**src/rtl/pulse_train_if.sv**
```systemverilog
// Control/status bundle for pulse_train_gen.
// master: the block driving start/stop and the sequence fields.
// slave:  the pulse generator itself.
interface pulse_train_if #(
    parameter int CNT_W = 8
);
    logic             start;
    logic             stop;
    logic             mode;
    logic [CNT_W-1:0] width;
    logic [CNT_W-1:0] period;
    logic [CNT_W-1:0] count;
    logic             signal;
    logic             busy;
    logic             done;
    logic [CNT_W-1:0] pulse_cnt;

    modport master (
        output start, stop, mode, width, period, count,
        input  signal, busy, done, pulse_cnt
    );

    modport slave (
        input  start, stop, mode, width, period, count,
        output signal, busy, done, pulse_cnt
    );
endinterface

```
**src/rtl/pulse_train_gen.sv**
```systemverilog
// Clock-counted pulse generator: one-shot or periodic (finite or
// free-running) pulse trains with start/stop control and busy/done status.
// The bus interface must be instantiated with the same CNT_W as this module.
module pulse_train_gen #(
    parameter int   CNT_W  = 8,
    parameter logic ACTIVE = 1'b1
) (
    input  logic          clock,
    input  logic          reset,
    pulse_train_if.slave  bus
);

    typedef enum logic [1:0] {
        IDLE = 2'd0,
        HIGH = 2'd1,
        LOW  = 2'd2
    } state_t;

    // Phase counter is one bit wider than the fields: the clamped period
    // width+1 reaches 2^CNT_W when width is all ones.
    localparam logic [CNT_W:0]   PH_ONE  = {{CNT_W{1'b0}}, 1'b1};
    localparam logic [CNT_W-1:0] CNT_ONE = {{(CNT_W-1){1'b0}}, 1'b1};

    state_t           state_q, state_d;
    logic [CNT_W-1:0] width_q, width_d;
    logic [CNT_W:0]   per_q, per_d;      // effective period P
    logic [CNT_W-1:0] count_q, count_d;
    logic             mode_q, mode_d;
    logic [CNT_W:0]   phase_q, phase_d;  // 1-based cycle position inside the period
    logic             signal_q, signal_d;
    logic             busy_q, busy_d;
    logic             done_q, done_d;
    logic [CNT_W-1:0] pcnt_q, pcnt_d;
    logic [CNT_W:0]   eff_period;

    // Every period keeps at least one low cycle: short periods clamp to width+1.
    always_comb begin
        if (bus.period > bus.width)
            eff_period = {1'b0, bus.period};
        else
            eff_period = {1'b0, bus.width} + PH_ONE;
    end

    // Next-state and next-output logic; outputs are registered below.
    always_comb begin
        state_d  = state_q;
        width_d  = width_q;
        per_d    = per_q;
        count_d  = count_q;
        mode_d   = mode_q;
        phase_d  = phase_q;
        signal_d = signal_q;
        busy_d   = busy_q;
        done_d   = 1'b0;
        pcnt_d   = pcnt_q;

        case (state_q)
            IDLE: begin
                // stop outranks start; a zero-width request is meaningless.
                if (bus.start && !bus.stop && (bus.width != '0)) begin
                    width_d  = bus.width;
                    per_d    = eff_period;
                    count_d  = bus.count;
                    mode_d   = bus.mode;
                    phase_d  = PH_ONE;
                    signal_d = ACTIVE;
                    busy_d   = 1'b1;
                    pcnt_d   = CNT_ONE;
                    state_d  = HIGH;
                end
            end

            HIGH: begin
                if (bus.stop) begin
                    state_d  = IDLE;
                    signal_d = ~ACTIVE;
                    busy_d   = 1'b0;
                end else if (phase_q == {1'b0, width_q}) begin
                    signal_d = ~ACTIVE;
                    if (!mode_q) begin
                        state_d = IDLE;
                        busy_d  = 1'b0;
                        done_d  = 1'b1;
                    end else begin
                        state_d = LOW;
                        phase_d = phase_q + PH_ONE;
                    end
                end else begin
                    phase_d = phase_q + PH_ONE;
                end
            end

            LOW: begin
                if (bus.stop) begin
                    state_d  = IDLE;
                    signal_d = ~ACTIVE;
                    busy_d   = 1'b0;
                end else if (phase_q == per_q) begin
                    if ((count_q != '0) && (pcnt_q == count_q)) begin
                        state_d = IDLE;
                        busy_d  = 1'b0;
                        done_d  = 1'b1;
                    end else begin
                        state_d  = HIGH;
                        signal_d = ACTIVE;
                        pcnt_d   = pcnt_q + CNT_ONE;  // wraps when free-running
                        phase_d  = PH_ONE;
                    end
                end else begin
                    phase_d = phase_q + PH_ONE;
                end
            end

            default: begin
                state_d  = IDLE;
                signal_d = ~ACTIVE;
                busy_d   = 1'b0;
            end
        endcase
    end

    // State, latched fields, counters and registered outputs.
    always_ff @(posedge clock or posedge reset) begin
        if (reset) begin
            state_q  <= IDLE;
            width_q  <= '0;
            per_q    <= '0;
            count_q  <= '0;
            mode_q   <= 1'b0;
            phase_q  <= '0;
            signal_q <= ~ACTIVE;
            busy_q   <= 1'b0;
            done_q   <= 1'b0;
            pcnt_q   <= '0;
        end else begin
            state_q  <= state_d;
            width_q  <= width_d;
            per_q    <= per_d;
            count_q  <= count_d;
            mode_q   <= mode_d;
            phase_q  <= phase_d;
            signal_q <= signal_d;
            busy_q   <= busy_d;
            done_q   <= done_d;
            pcnt_q   <= pcnt_d;
        end
    end

    assign bus.signal    = signal_q;
    assign bus.busy      = busy_q;
    assign bus.done      = done_q;
    assign bus.pulse_cnt = pcnt_q;

endmodule

```
**src/flat_wrapper.sv**
```systemverilog
// flat-port wrapper written by rule: the top's interface ports become plain ports
module pulse_train_gen_flat 
#(
    parameter int   CNT_W  = 8,
    parameter logic ACTIVE = 1'b1
)
  (clock, reset, bus_start, bus_stop, bus_mode, bus_width, bus_period, bus_count, bus_signal, bus_busy, bus_done, bus_pulse_cnt);
  pulse_train_if #(.CNT_W(CNT_W)) bus_i ();
  input  logic clock;
  input  logic reset;
  input wire logic [$bits(bus_i.start)-1:0] bus_start;
  input wire logic [$bits(bus_i.stop)-1:0] bus_stop;
  input wire logic [$bits(bus_i.mode)-1:0] bus_mode;
  input wire logic [$bits(bus_i.width)-1:0] bus_width;
  input wire logic [$bits(bus_i.period)-1:0] bus_period;
  input wire logic [$bits(bus_i.count)-1:0] bus_count;
  output wire logic [$bits(bus_i.signal)-1:0] bus_signal;
  output wire logic [$bits(bus_i.busy)-1:0] bus_busy;
  output wire logic [$bits(bus_i.done)-1:0] bus_done;
  output wire logic [$bits(bus_i.pulse_cnt)-1:0] bus_pulse_cnt;
  assign bus_i.start = bus_start;
  assign bus_i.stop = bus_stop;
  assign bus_i.mode = bus_mode;
  assign bus_i.width = bus_width;
  assign bus_i.period = bus_period;
  assign bus_i.count = bus_count;
  assign bus_signal = bus_i.signal;
  assign bus_busy = bus_i.busy;
  assign bus_done = bus_i.done;
  assign bus_pulse_cnt = bus_i.pulse_cnt;
  pulse_train_gen #(.CNT_W(CNT_W), .ACTIVE(ACTIVE)) u_core (.clock(clock), .reset(reset), .bus(bus_i));
endmodule
```
**config.mk**
```make
export PLATFORM = ihp-sg13g2
export DESIGN_NAME = pulse_train_gen_flat
export DESIGN_NICKNAME = d
export VERILOG_FILES = /design/src/rtl/pulse_train_if.sv /design/src/rtl/pulse_train_gen.sv /design/src/flat_wrapper.sv
export SDC_FILE = /design/constraint.sdc
export NUM_CORES = 1
export LEC_CHECK = 0
export BUFFER_PORTS_ARGS = -buffer_cell sg13g2_buf_2
export CORE_MARGIN = 18
export CORE_UTILIZATION = 59
export CTS_BUF_LIST = sg13g2_buf_8
export DETAILED_ROUTE_END_ITERATION = 10
export PLACE_DENSITY = 0.83
export SLEW_MARGIN = 20
export SYNTH_ARGS = -nofsm -noshare
export SYNTH_HDL_FRONTEND = slang
export SYNTH_SLANG_ARGS = --single-unit
```
**constraint.sdc**
```tcl
create_clock -name clock -period 2 [get_ports clock]
set_input_delay 0.5 -clock clock [delete_from_list [all_inputs] [get_ports clock]]
set_output_delay 0.5 -clock clock [all_outputs]
set_load 0.005 [all_outputs]
```
# == Word-level counts from Yosys, hierarchy flattened ==
# Index checks and enable logic that the tools add are counted.
# totals
output_inout_bits,11
input_bits,29
wordCells,89
regBits,48
# classes
n_eq_ne,17
muxes,43
order_cmp,1
reduce_logical,15
addsub,3
# ops
operator,n
$mux 9,8
$mux 8,4
$pmux 9 s3,1
$mux 1,19
$pmux 8 s2,1
$reduce_bool 8->1,2
$mux 2,6
$ne 3x2->1 const B,4
$reduce_and 5->1,2
$add 8x1->9 const B,1
$add 9x1->9 const B,1
$eq 9x8->1,1
$eq 9x9->1,1
$ne 3x3->1 const B,3
$add 8x1->8 const B,1
$eq 8x8->1,1
$gt 8x8->1,1
$ne 2x2->1 const B,3
$pmux 1 s3,2
$pmux 2 s3,1
$reduce_and 6->1,1
$ne 2x1->1 const B,2
$reduce_and 4->1,1
$logic_and 1x1->1,3
9 further kinds,9

# == Longest topological paths before layout ==
# Gate-level depths: netlist of run 1.
# logic_depth
depth_word,6
depth_mapped,9
mapped_depth_nobuf,7

# == Least setup slack after synthesis of run 1 ==
# Ideal clock, no wire load.
# synth_path
path_kind,input to register
startpoint,input bus_width[7]
endpoint,register u_core.per_q[1]
cell_stages,9
t_required_ps,1872
setup_ps,128
t_arrival_ps,1430
n_path_buf,2
slack_ps,442
cell_sequence,nand2b_1 -> nand3_1 -> nor4_1 -> nand4_1 -> buf_1 -> buf_1 -> nand2b_1 -> o21ai_1 -> o21ai_1
# synth_via
elab_chain_cells,3
word_cells_on_any_way,5
cone_classes,order compare: 1; mux: 1; reduce/logical: 3
# synth_lines
item,line,source
start: declaration,flat_wrapper.sv:14,input wire logic [$bits(bus_i.width)-1:0] bus_width;
"parallel branches: the longest is 3 deep, another holds $gt 8x8->1",n/a,
end signal: assignment,pulse_train_gen.sv:138,per_q <= per_d;
end: declaration,pulse_train_gen.sv:26,"logic [CNT_W:0] per_q, per_d;"
# Parallel ways; which one is timed is not known.
# A chain may end at the register's enable or synchronous reset.

# == Worst setup path after layout of run 1 ==
# layout_path
startpoint,register u_core.phase_q[1]
endpoint,register u_core.phase_q[5]
# layout_via
elab_chain_cells,5
word_cells_on_any_way,12
cone_classes,add/sub: 1; eq/ne: 4; mux: 6; reduce/logical: 1
# layout_lines
item,line,source
start: declaration,pulse_train_gen.sv:29,"logic [CNT_W:0] phase_q, phase_d;"
start signal: assignment,pulse_train_gen.sv:141,phase_q <= phase_d;
$add 9x1->9,"pulse_train_gen.sv:86, pulse_train_gen.sv:89, pulse_train_gen.sv:110",
$mux 9,pulse_train_gen.sv:80,if (!mode_q) begin
$mux 9,pulse_train_gen.sv:78,"end else if (phase_q == {1'b0, width_q}) begin"
$mux 9,pulse_train_gen.sv:74,if (bus.stop) begin
$pmux 9 s3,pulse_train_gen.sv:57,case (state_q)
# Parallel ways exist; a longest one is shown, timed or not. The select of a mux whose other input is x is not followed.

==> results.py, run 1 <==
metrics = {
    "finish": {
        "area_growth_pct": 13.1,
        "most-common-layout-cells": "dfrbpq_1 (48), o21ai_1 (46), buf_2 (45)",
        "antenna_cells": 0,
        "final_nets": 423,
        "final_common_cell": "dfrbpq_1",
        "final_layout_size_suffix_gt1_share_pct": 14.3,
        "fin_cells": 392,
    },
    "clock_tree": {
        "clk_pin_slew_ns": 0.03,
        "cts_buffer_depth": 2,
        "root_buffer": "buf_8",
        "clk_latency_ns": 0.17,
        "clock_sinks": 48,
        "ctsHoldBuffers": 0,
        "htree_levels": 3,
        "cts_tree": "done",
        "numCtsBuffers": 9,
    },
    "hold_path": {
        "hold_class": "flip-flop to flip-flop",
        "whs_path_depth": 2,
    },
    "synth": {
        "ys_types": 28,
        "synth-simple-area-share_pct": 22.6,
        "synthFlopType": "dfrbpq_1",
        "syn_inst": 330,
        "synth_seq_area_share_pct": 45.6,
        "synth_top_area_share_pct": 45.6,
        "ys_ff_latch": 48,
        "synth-warning-count": 1,
        "synth_fp_nets": 359,
        "yosys.area.top_type": "dfrbpq_1",
        "ys_top_cells_by_area": "dfrbpq_1 (46%), o21ai_1 (8.1%), xor2_1 (6.2%)",
        "avgSynthCellArea_um2": 15.6,
        "synth_compound_area_share_pct": 14.5,
        "synthMuxAreaShare_pct": 3.87,
        "synthXorXnorAreaFrac_pct": 10.1,
        "synth_comb_area_leader": "simple AND/OR/NAND/NOR gates",
        "syn-cell-area_mm2": 0.00516,
    },
    "power_and_ir_drop": {
        "leakage_nw": 196,
        "irDropWorstVdd_mv": 4.95,
        "powerDensity_mw_per_mm2": 558,
    },
    "worst_setup_path": {
        "cp-end-kind": "flip-flop",
        "required_ns": 2.05,
        "arrival_ns": 1.73,
        "cp_max_fo": 6,
        "worstSetupStartpointType": "flip-flop",
        "crit_type": "flip-flop to flip-flop",
        "r2r_cells": 8,
    },
    "place": {
        "dp.final_hpwl_um": 7240,
        "io_buffers": 39,
        "dp.cells": 380,
        "routabilityCongestion": 0.501,
    },
    "sta": {
        "drv_slew": 0,
        "setup_viol": 0,
        "fmax_mhz": 595,
        "rsz0062_at_grt": "false",
        "relSlewSlack_pct": 85.5,
        "worst_slew_pin_slew_ns": 0.365,
        "fanout_violations": 0,
        "layout_min_cycle_time_ns": 1.68,
        "setup_tns_ns": 0,
        "min_period_over_period_pct": 84.0,
        "hold_violations": 0,
        "fin_skew_ns": 0.00237,
    },
    "die": {
        "die-area_mm2": 0.0168,
        "die_width_um": 130,
        "die_h_um": 130,
        "rows": 24,
        "taps": 0,
        "start_util_pct": 61.1,
        "core_area_mm2": 0.00845,
        "ios": 40,
    },
    "global_route": {
        "grt_pass1_vias": 2469,
        "grt_start_max_net_pins": 9,
        "grt_usage_pct": 7.69,
        "antenna_found_initial": 0,
        "grt_pass1_wl_um": 14500,
        "overflow": 0,
    },
    "drt": {
        "vias": 2501,
        "drt_iter0_markers": 194,
        "drt-wirelength-per-cell_um": 22.5,
        "viasPerCell": 6.38,
        "drtPass1Iterations": 4,
        "drc": 0,
        "wl_um": 8830,
        "ant_nets": 0,
    },
    "run_status": {
        "status": "finished, final reports clean",
    },
    "job": {
        "drv_cap": 0,
    },
}
## synth_stat cells, types with 4 or more instances
| library cell | n |
|---|---|
| xor2_1 | 22 |
| nor2_1 | 24 |
| inv_1 | 15 |
| nand2b_1 | 20 |
| and2_1 | 9 |
| nand2_1 | 35 |
| nor4_1 | 5 |
| xnor2_1 | 14 |
| and4_1 | 5 |
| nand4_1 | 5 |
| a21oi_1 | 14 |
| a22oi_1 | 5 |
| a21o_1 | 4 |
| o21ai_1 | 46 |
| dfrbpq_1 | 48 |
| buf_1 | 10 |
| nor3_1 | 7 |
| nand3_1 | 10 |
| a221oi_1 | 6 |
| mux2_1 | 11 |
| nor2b_1 | 6 |
## routing by layer
| metal | up-vias | routed length (um) | part of all wire [%] | global-route usage (%) |
|---|---|---|---|---|
| Metal1 | 1303 | - | - | - |
| Metal2 | 1133 | 4620 | 52 | 19.8 |
| Metal3 | 63 | 3920 | 44 | 11.9 |
| Metal4 | 2 | 272 | 3.1 | 0 |
| Metal5 | - | 14 | 0.16 | 0 |
## layout make-up
cell class,count,area [um2]
clock buffers,9,212
fillers,415,2610
inverters,15,81.6
multi-input cells,255,2640
flip-flops and latches,48,2350
repair buffers,65,553
## report_power, final
part / switching, mW / internal, mW / total (mW)
Clock: 0.216 / 0.330 / 0.547
Combinational: 0.400 / 0.393 / 0.792
Sequential: 0.186 / 1.73 / 1.92
## per-stage QoR
stage / area (um2) / total power [mW] / hold slack [ns] / setup slack [ns] / util [%]
final: 5840 / 3.26 / 0.291 / 0.320 / 69.1
after global routing: 5840 / 3.43 / 0.311 / 0.106 / 69.1
after detailed placement: 5600 / 2.71 / 0.286 / 0.130 / 66.3
after global placement: 5600 / 2.67 / 0.281 / 0.142 / 66.3
after floorplan: 5160 / 2.47 / 0.270 / 0.442 / -
after CTS: 5810 / 3.26 / 0.294 / 0.201 / 68.8
## worst paths after layout
kind / startpoint / end / slack, ns
max: u_core.phase_q[1] / u_core.phase_q[5] / 0.32
min: u_core.width_q[5] / u_core.width_q[5] / 0.29
max reg2reg: u_core.phase_q[1] / u_core.phase_q[5] / 0.32
min reg2reg: u_core.width_q[5] / u_core.width_q[5] / 0.29
max in group asynchronous: reset / u_core.bus.pulse_cnt[0] / 0.91
min in group asynchronous: reset / u_core.count_q[2] / 0.64
## registers in the layout, summed over array words and instances (netlist names)
| signal | flops |
|---|---|
| u_core.bus.busy | 1 |
| u_core.state_q | 2 |
| u_core.phase_q | 9 |
| u_core.count_q | 8 |
| u_core.width_q | 8 |
| u_core.bus.done | 1 |
| u_core.bus.signal | 1 |
| u_core.per_q | 9 |
| u_core.mode_q | 1 |
| u_core.bus.pulse_cnt | 8 |
## kinds of logic after synthesis
family,count (synthesis)
compound gates,76
flops,48
buf+inv,27
xor+xnor,36
simple gates,132
mux,11
## worst max-delay path, cell delays in order (launching register included)
cell	delay (ns)
dfrbpq_1	0.23
xor2_1	0.13
nor4_2	0.14
nand4_1	0.21
or4_1	0.26
a221oi_1	0.26
buf_2	0.18
a221oi_1	0.09
inv_1	0.05
## timing repair
item | 4_1_cts | 5_1_grt
setup buffers | 0 | 3
gates resized for setup | 0 | 0
endpoints found under the hold margin | 0 | 0
endpoints found under the setup margin | 0 | 1
Note: power is estimated with default switching activity, not from simulation.
==> run 2: changes to the inputs <==
ABC_AREA = 1   (was not set)
CORE_UTILIZATION = 54   (was 59)
PLACE_DENSITY = 0.79   (was 0.83)
clock period = 1.4 ns   (was 2 ns; I/O delays follow)
==> results.py, run 2 <==
metrics = {
    "run_status": {
        "status": "finished, final reports clean",
    },
    "drt": {
        "viasPerCell": 5.53,
        "drt_iter0_markers": 242,
        "drc": 0,
        "wl_metal3_um": 4720,
        "drt-wirelength-per-cell_um": 19.7,
        "wl_metal2_um": 5210,
        "metal4WireLength_um": 329,
        "drtPass1Iterations": 4,
        "wl_um": 10300,
        "vias": 2882,
        "ant_nets": 0,
    },
    "clock_tree": {
        "numCtsBuffers": 9,
        "ctsHoldBuffers": 0,
        "cts_tree": "done",
        "clk_latency_ns": 0.17,
        "clk_pin_slew_ns": 0.03,
        "htree_levels": 3,
        "clock_sinks": 48,
        "root_buffer": "buf_8",
        "cts_buffer_depth": 2,
    },
    "synth": {
        "avgSynthCellArea_um2": 13.0,
        "yosys-top-cells-count": "nand2_1 (136), nor2_1 (49), dfrbpq_1 (48)",
        "synth_fp_nets": 460,
        "syn_inst": 431,
        "ys_ff_latch": 48,
        "synth_top_area_share_pct": 41.8,
        "yosys.area.top_type": "dfrbpq_1",
        "ys_types": 23,
        "synth-warning-count": 1,
        "synthFlopType": "dfrbpq_1",
        "post-synth-top-count-cell": "nand2_1",
        "ys_top_cells_by_area": "dfrbpq_1 (42%), nand2_1 (18%), xnor2_1 (6.7%)",
        "synth_seq_area_share_pct": 41.8,
        "syn-cell-area_mm2": 0.00562,
    },
    "global_route": {
        "grt_usage_pct": 7.62,
        "grt_busiest_layer": "Metal2",
        "grt_pass1_vias": 2868,
        "grt_start_max_net_pins": 9,
        "metal2_usage_pct": 19.3,
        "use_metal3_pct": 12.1,
        "grt_use_metal4_pct": 0,
        "overflow": 0,
        "grt_pass1_wl_um": 16700,
        "antenna_found_initial": 0,
    },
    "worst_setup_path": {
        "critPathMaxStageDelay_ns": 0.23,
        "path_delay_family": "simple AND/OR/NAND/NOR gates",
        "crit_type": "flip-flop to flip-flop",
        "cp_max_fo": 8,
        "crit_top_cell": "nand2_1",
        "required_ns": 1.46,
        "worst-path-buf-inv": 1,
        "critPathSlowestCell": "dfrbpq_1",
        "r2r_cells": 9,
        "path_depth": 9,
        "worstSetupStartpointType": "flip-flop",
        "path_cells": "xnor2_1 -> nand2_1 -> nor2_2 -> nand3_1 -> a22oi_1 -> nand2_2 -> buf_2 -> nand2_1 -> nand2_1",
        "cp-end-kind": "flip-flop",
        "arrival_ns": 1.35,
    },
    "power_and_ir_drop": {
        "p_sw_mw": 1.19,
        "p_seq_share_pct": 56.9,
        "p_int_mw": 3.50,
        "leakage_nw": 244,
        "swShare_pct": 25.4,
        "pwr-share-clk_pct": 16.9,
        "powerDensity_mw_per_mm2": 714,
        "irDropWorstVdd_mv": 7.56,
        "power_frac_comb_pct": 26.2,
    },
    "sta": {
        "min_period_over_period_pct": 92.3,
        "fanout_violations": 0,
        "setup_viol": 0,
        "fin_skew_ns": 0.00379,
        "worst_slew_pin_slew_ns": 0.224,
        "drv_slew": 0,
        "hold_violations": 0,
        "setup_tns_ns": 0,
        "rsz0062_at_grt": "false",
        "relSlewSlack_pct": 91.1,
        "fmax_mhz": 774,
        "worst_slack_ns": 0.108,
        "layout_min_cycle_time_ns": 1.29,
        "hold-worst-slack_ns": 0.289,
    },
    "finish": {
        "most-common-layout-cells": "nand2_1 (136), nor2_1 (49), buf_2 (48)",
        "multi_input_area_mm2": 0.00296,
        "final_common_cell": "nand2_1",
        "area_growth_pct": 16.9,
        "reg.largest.list": "u_core.per_q (9), u_core.phase_q (9)",
        "final_layout_size_suffix_gt1_share_pct": 15.7,
        "regArea_mm2": 0.00236,
        "fillerInstances": 534,
        "antenna_cells": 0,
        "final_nets": 552,
    },
    "place": {
        "routabilityCongestion": 0.544,
        "dp.final_hpwl_um": 8370,
        "post-place-ws_ns": 0.000808,
        "io_buffers": 39,
    },
    "hold_path": {
        "whs_path_depth": 2,
        "hold_class": "flip-flop to flip-flop",
    },
    "job": {
        "drv_cap": 0,
    },
    "die": {
        "start_util_pct": 56.2,
        "rows": 26,
        "ios": 40,
        "die-area_mm2": 0.0191,
        "die_width_um": 138,
        "core_area_mm2": 0.0100,
        "die_h_um": 138,
        "taps": 0,
    },
}
==> run 2: changes by cell type after synthesis, moves of 12 or more <==
cell	delta
nor2_1	+25
xnor2_1	+12
o21ai_1	-29
nand2_1	+101
nand3_1	+26
inv_1	+25
xor2_1	-16
==> run 2: cells by family after synthesis <==
logic type	synth area share [%]
simple gates	36.9
xor+xnor	8.26
compound gates	5.45
buf+inv	5.61
flops	41.8
mux	1.94
==> run 2: per-layer routing <==
metal / up-vias / part of all wire (%)
Metal1: 1580 / -
Metal2: 1259 / 51
Metal3: 43 / 46
Metal4: 0 / 3.2
Metal5: - / 0
==> run 2: tightest hold or removal path: stages, from the launching register on <==
cell	delay (ns)
dfrbpq_1	0.18
nand2_1	0.04
nand2_1	0.04
==> run 2: layout make-up <==
type / instances / share of cell area [%]
clock buffer: 9 / 3.23
inverter: 44 / 3.81
multi-input combinational: 333 / 45.1
sequential: 48 / 35.8
timing repair buffer: 87 / 12.0
==> run 2: repair_timing <==
action	4_1_cts	5_1_grt
endpoints found under the setup margin	0	17
setup buffers	0	2
gates resized for setup	0	4
==> run 2: final timing paths <==
check                                  start                       to  slack [ns]
setup reg to reg           u_core.phase_q[6]  u_core.bus.pulse_cnt[1]        0.11
setup / recovery           u_core.phase_q[6]  u_core.bus.pulse_cnt[1]        0.11
hold / removal             u_core.bus.signal        u_core.bus.signal        0.29
min in group asynchronous              reset  u_core.bus.pulse_cnt[7]        0.47
max in group asynchronous              reset          u_core.per_q[5]        0.56
hold reg to reg            u_core.bus.signal        u_core.bus.signal        0.29
==> run 2: stage by stage <==
step,util (%),total power [mW],area [um2],std cells
after global routing,65.7,4.96,6570,521
after global placement,63.3,3.85,6330,510
after detailed placement,63.3,3.90,6330,510
after CTS,65.4,4.71,6540,519
after floorplan,-,3.49,5620,431
final,65.7,4.69,6570,521
==> run 2: power groups by stage <==
stage / clock (mW) / combinational (mW) / sequential (mW)
2_1_floorplan: 0 / 0.871 / 2.62
3_3_place_gp: 0 / 1.18 / 2.67
3_5_place_dp: 0 / 1.22 / 2.69
4_1_cts: 0.811 / 1.22 / 2.67
5_1_grt: 0.875 / 1.37 / 2.71
6_report: 0.793 / 1.23 / 2.67
==> run 3: changes to the inputs <==
SETUP_SLACK_MARGIN = 0.3   (was not set)
==> results.py, run 3 (synthesis gave the netlist of run 2 again) <==
metrics = {
    "drt": {
        "drt_iter0_markers": 300,
        "ant_nets": 0,
        "drc": 0,
        "viasPerCell": 5.82,
        "wl_um": 12900,
        "drtPass1Iterations": 5,
        "drt-wirelength-per-cell_um": 23.1,
        "vias": 3253,
    },
    "clock_tree": {
        "clk_latency_ns": 0.18,
        "cts_tree": "done",
        "cts_buffer_depth": 2,
        "clock_sinks": 48,
        "root_buffer": "buf_8",
        "clk_pin_slew_ns": 0.03,
        "numCtsBuffers": 9,
        "htree_levels": 3,
        "ctsHoldBuffers": 0,
    },
    "place": {
        "post-place-ws_ns": 0.0247,
        "routabilityCongestion": 0.484,
        "dp.final_hpwl_um": 8510,
        "io_buffers": 39,
    },
    "die": {
        "rows": 26,
        "ios": 40,
        "die-area_mm2": 0.0191,
        "taps": 0,
        "die_h_um": 138,
        "start_util_pct": 56.2,
        "die_width_um": 138,
        "core_area_mm2": 0.0100,
    },
    "worst_setup_path": {
        "worstSetupStartpointType": "flip-flop",
        "arrival_ns": 1.35,
        "crit_type": "flip-flop to flip-flop",
        "critPathSlowestCell": "dfrbpq_2",
        "required_ns": 1.46,
        "cp_max_fo": 6,
        "cp-end-kind": "flip-flop",
        "critPathMaxStageDelay_ns": 0.22,
        "crit_top_cell": "nand2_2",
        "path_cells": "nor2_2 -> nand2_2 -> o21ai_1 -> nand2_1 -> buf_1 -> buf_1 -> buf_1 -> nand2_1 -> a22oi_1 -> nand2_2 -> nand2_2 -> nand2_2",
    },
    "sta": {
        "hold_violations": 0,
        "fin_skew_ns": 0.00530,
        "relSlewSlack_pct": 90.7,
        "drv_slew": 0,
        "fmax_mhz": 773,
        "min_period_over_period_pct": 92.4,
        "layout_min_cycle_time_ns": 1.29,
        "worst_slew_pin_slew_ns": 0.234,
        "rsz0062_at_grt": "true",
        "worst_slack_ns": 0.106,
        "fanout_violations": 0,
        "setup_viol": 0,
        "setup_tns_ns": 0,
    },
    "power_and_ir_drop": {
        "leakage_nw": 219,
        "powerDensity_mw_per_mm2": 682,
        "irDropWorstVdd_mv": 11.4,
    },
    "finish": {
        "final_common_cell": "nand2_1",
        "fillerInstances": 412,
        "antenna_cells": 0,
        "area_growth_pct": 34.5,
        "reg.largest.list": "u_core.per_q (9), u_core.phase_q (9)",
        "final_nets": 583,
        "multi_input_area_mm2": 0.00315,
        "regArea_mm2": 0.00239,
        "final_layout_size_suffix_gt1_share_pct": 30.9,
        "most-common-layout-cells": "nand2_1 (105), buf_1 (55), nand2_2 (36), nand3_1 (36), buf_2 (36)",
    },
    "run_status": {
        "status": "finished, final reports clean",
    },
    "global_route": {
        "overflow": 0,
        "grt_start_max_net_pins": 9,
        "grt_pass1_vias": 3018,
        "grt_usage_pct": 8.18,
        "grt_pass1_wl_um": 18000,
        "antenna_found_initial": 0,
    },
    "job": {
        "drv_cap": 0,
    },
    "hold_path": {
        "hold_class": "flip-flop to flip-flop",
    },
}
## run 3: worst max-delay path: cells and delay by family (launching register included)
kind                   cells  cell delay [ns]
and+or+nand+nor            7             0.49
DFF                        1             0.22
buffers and inverters      3             0.25
AOI/OAI and AO/OA          2             0.21
## run 3: report_power, final
group / total (mW) / internal (mW) / switching [mW]
logic: 1.58 / 0.788 / 0.788
registers: 2.73 / 2.46 / 0.279
clock network: 0.850 / 0.488 / 0.362
## run 3: metal layers
metal   share of wire, %  routed length, um  track usage, %  up-vias
Metal2                51               6600            20.0     1466
Metal5                 0                  0               0        -
Metal4               6.8                879           0.146        0
Metal1                 -                  -               -     1658
Metal3                42               5460            13.4      129
## run 3: final cells by class
type,count,area share [%]
inverters,44,4.56
clock buffers,9,2.81
multi-input cells,333,41.6
flip-flops and latches,48,31.5
clock inverters,7,0.504
repair buffers,118,19.0
## run 3: final timing paths
path	from	end	slack [ns]	depth (start not counted)
max in group asynchronous	reset	u_core.phase_q[1]	0.63	4
min reg2reg	u_core.bus.busy	u_core.bus.busy	0.30	2
min	u_core.bus.busy	u_core.bus.busy	0.30	2
max reg2reg	u_core.bus.pulse_cnt[1]	u_core.bus.busy	0.11	12
min in group asynchronous	reset	u_core.per_q[6]	0.46	3
max	u_core.bus.pulse_cnt[1]	u_core.bus.busy	0.11	12
## run 3: repair_timing
item | CTS | global route
gates resized for setup | 37 | 72
endpoints found under the setup margin | 43 | 44
pin swaps | 20 | 43
setup buffers | 19 | 19
## run 3: through the flow
step	hold slack (ns)	std cells	util (%)	power, mW	instance area (um2)
2_1_floorplan	0.272	431	-	3.51	5780
3_3_place_gp	0.276	505	64.2	3.89	6420
3_5_place_dp	0.285	505	64.2	3.94	6420
4_1_cts	0.300	540	69.2	4.89	6920
5_1_grt	0.312	559	75.6	5.40	7560
6_report	0.298	559	75.6	5.16	7560
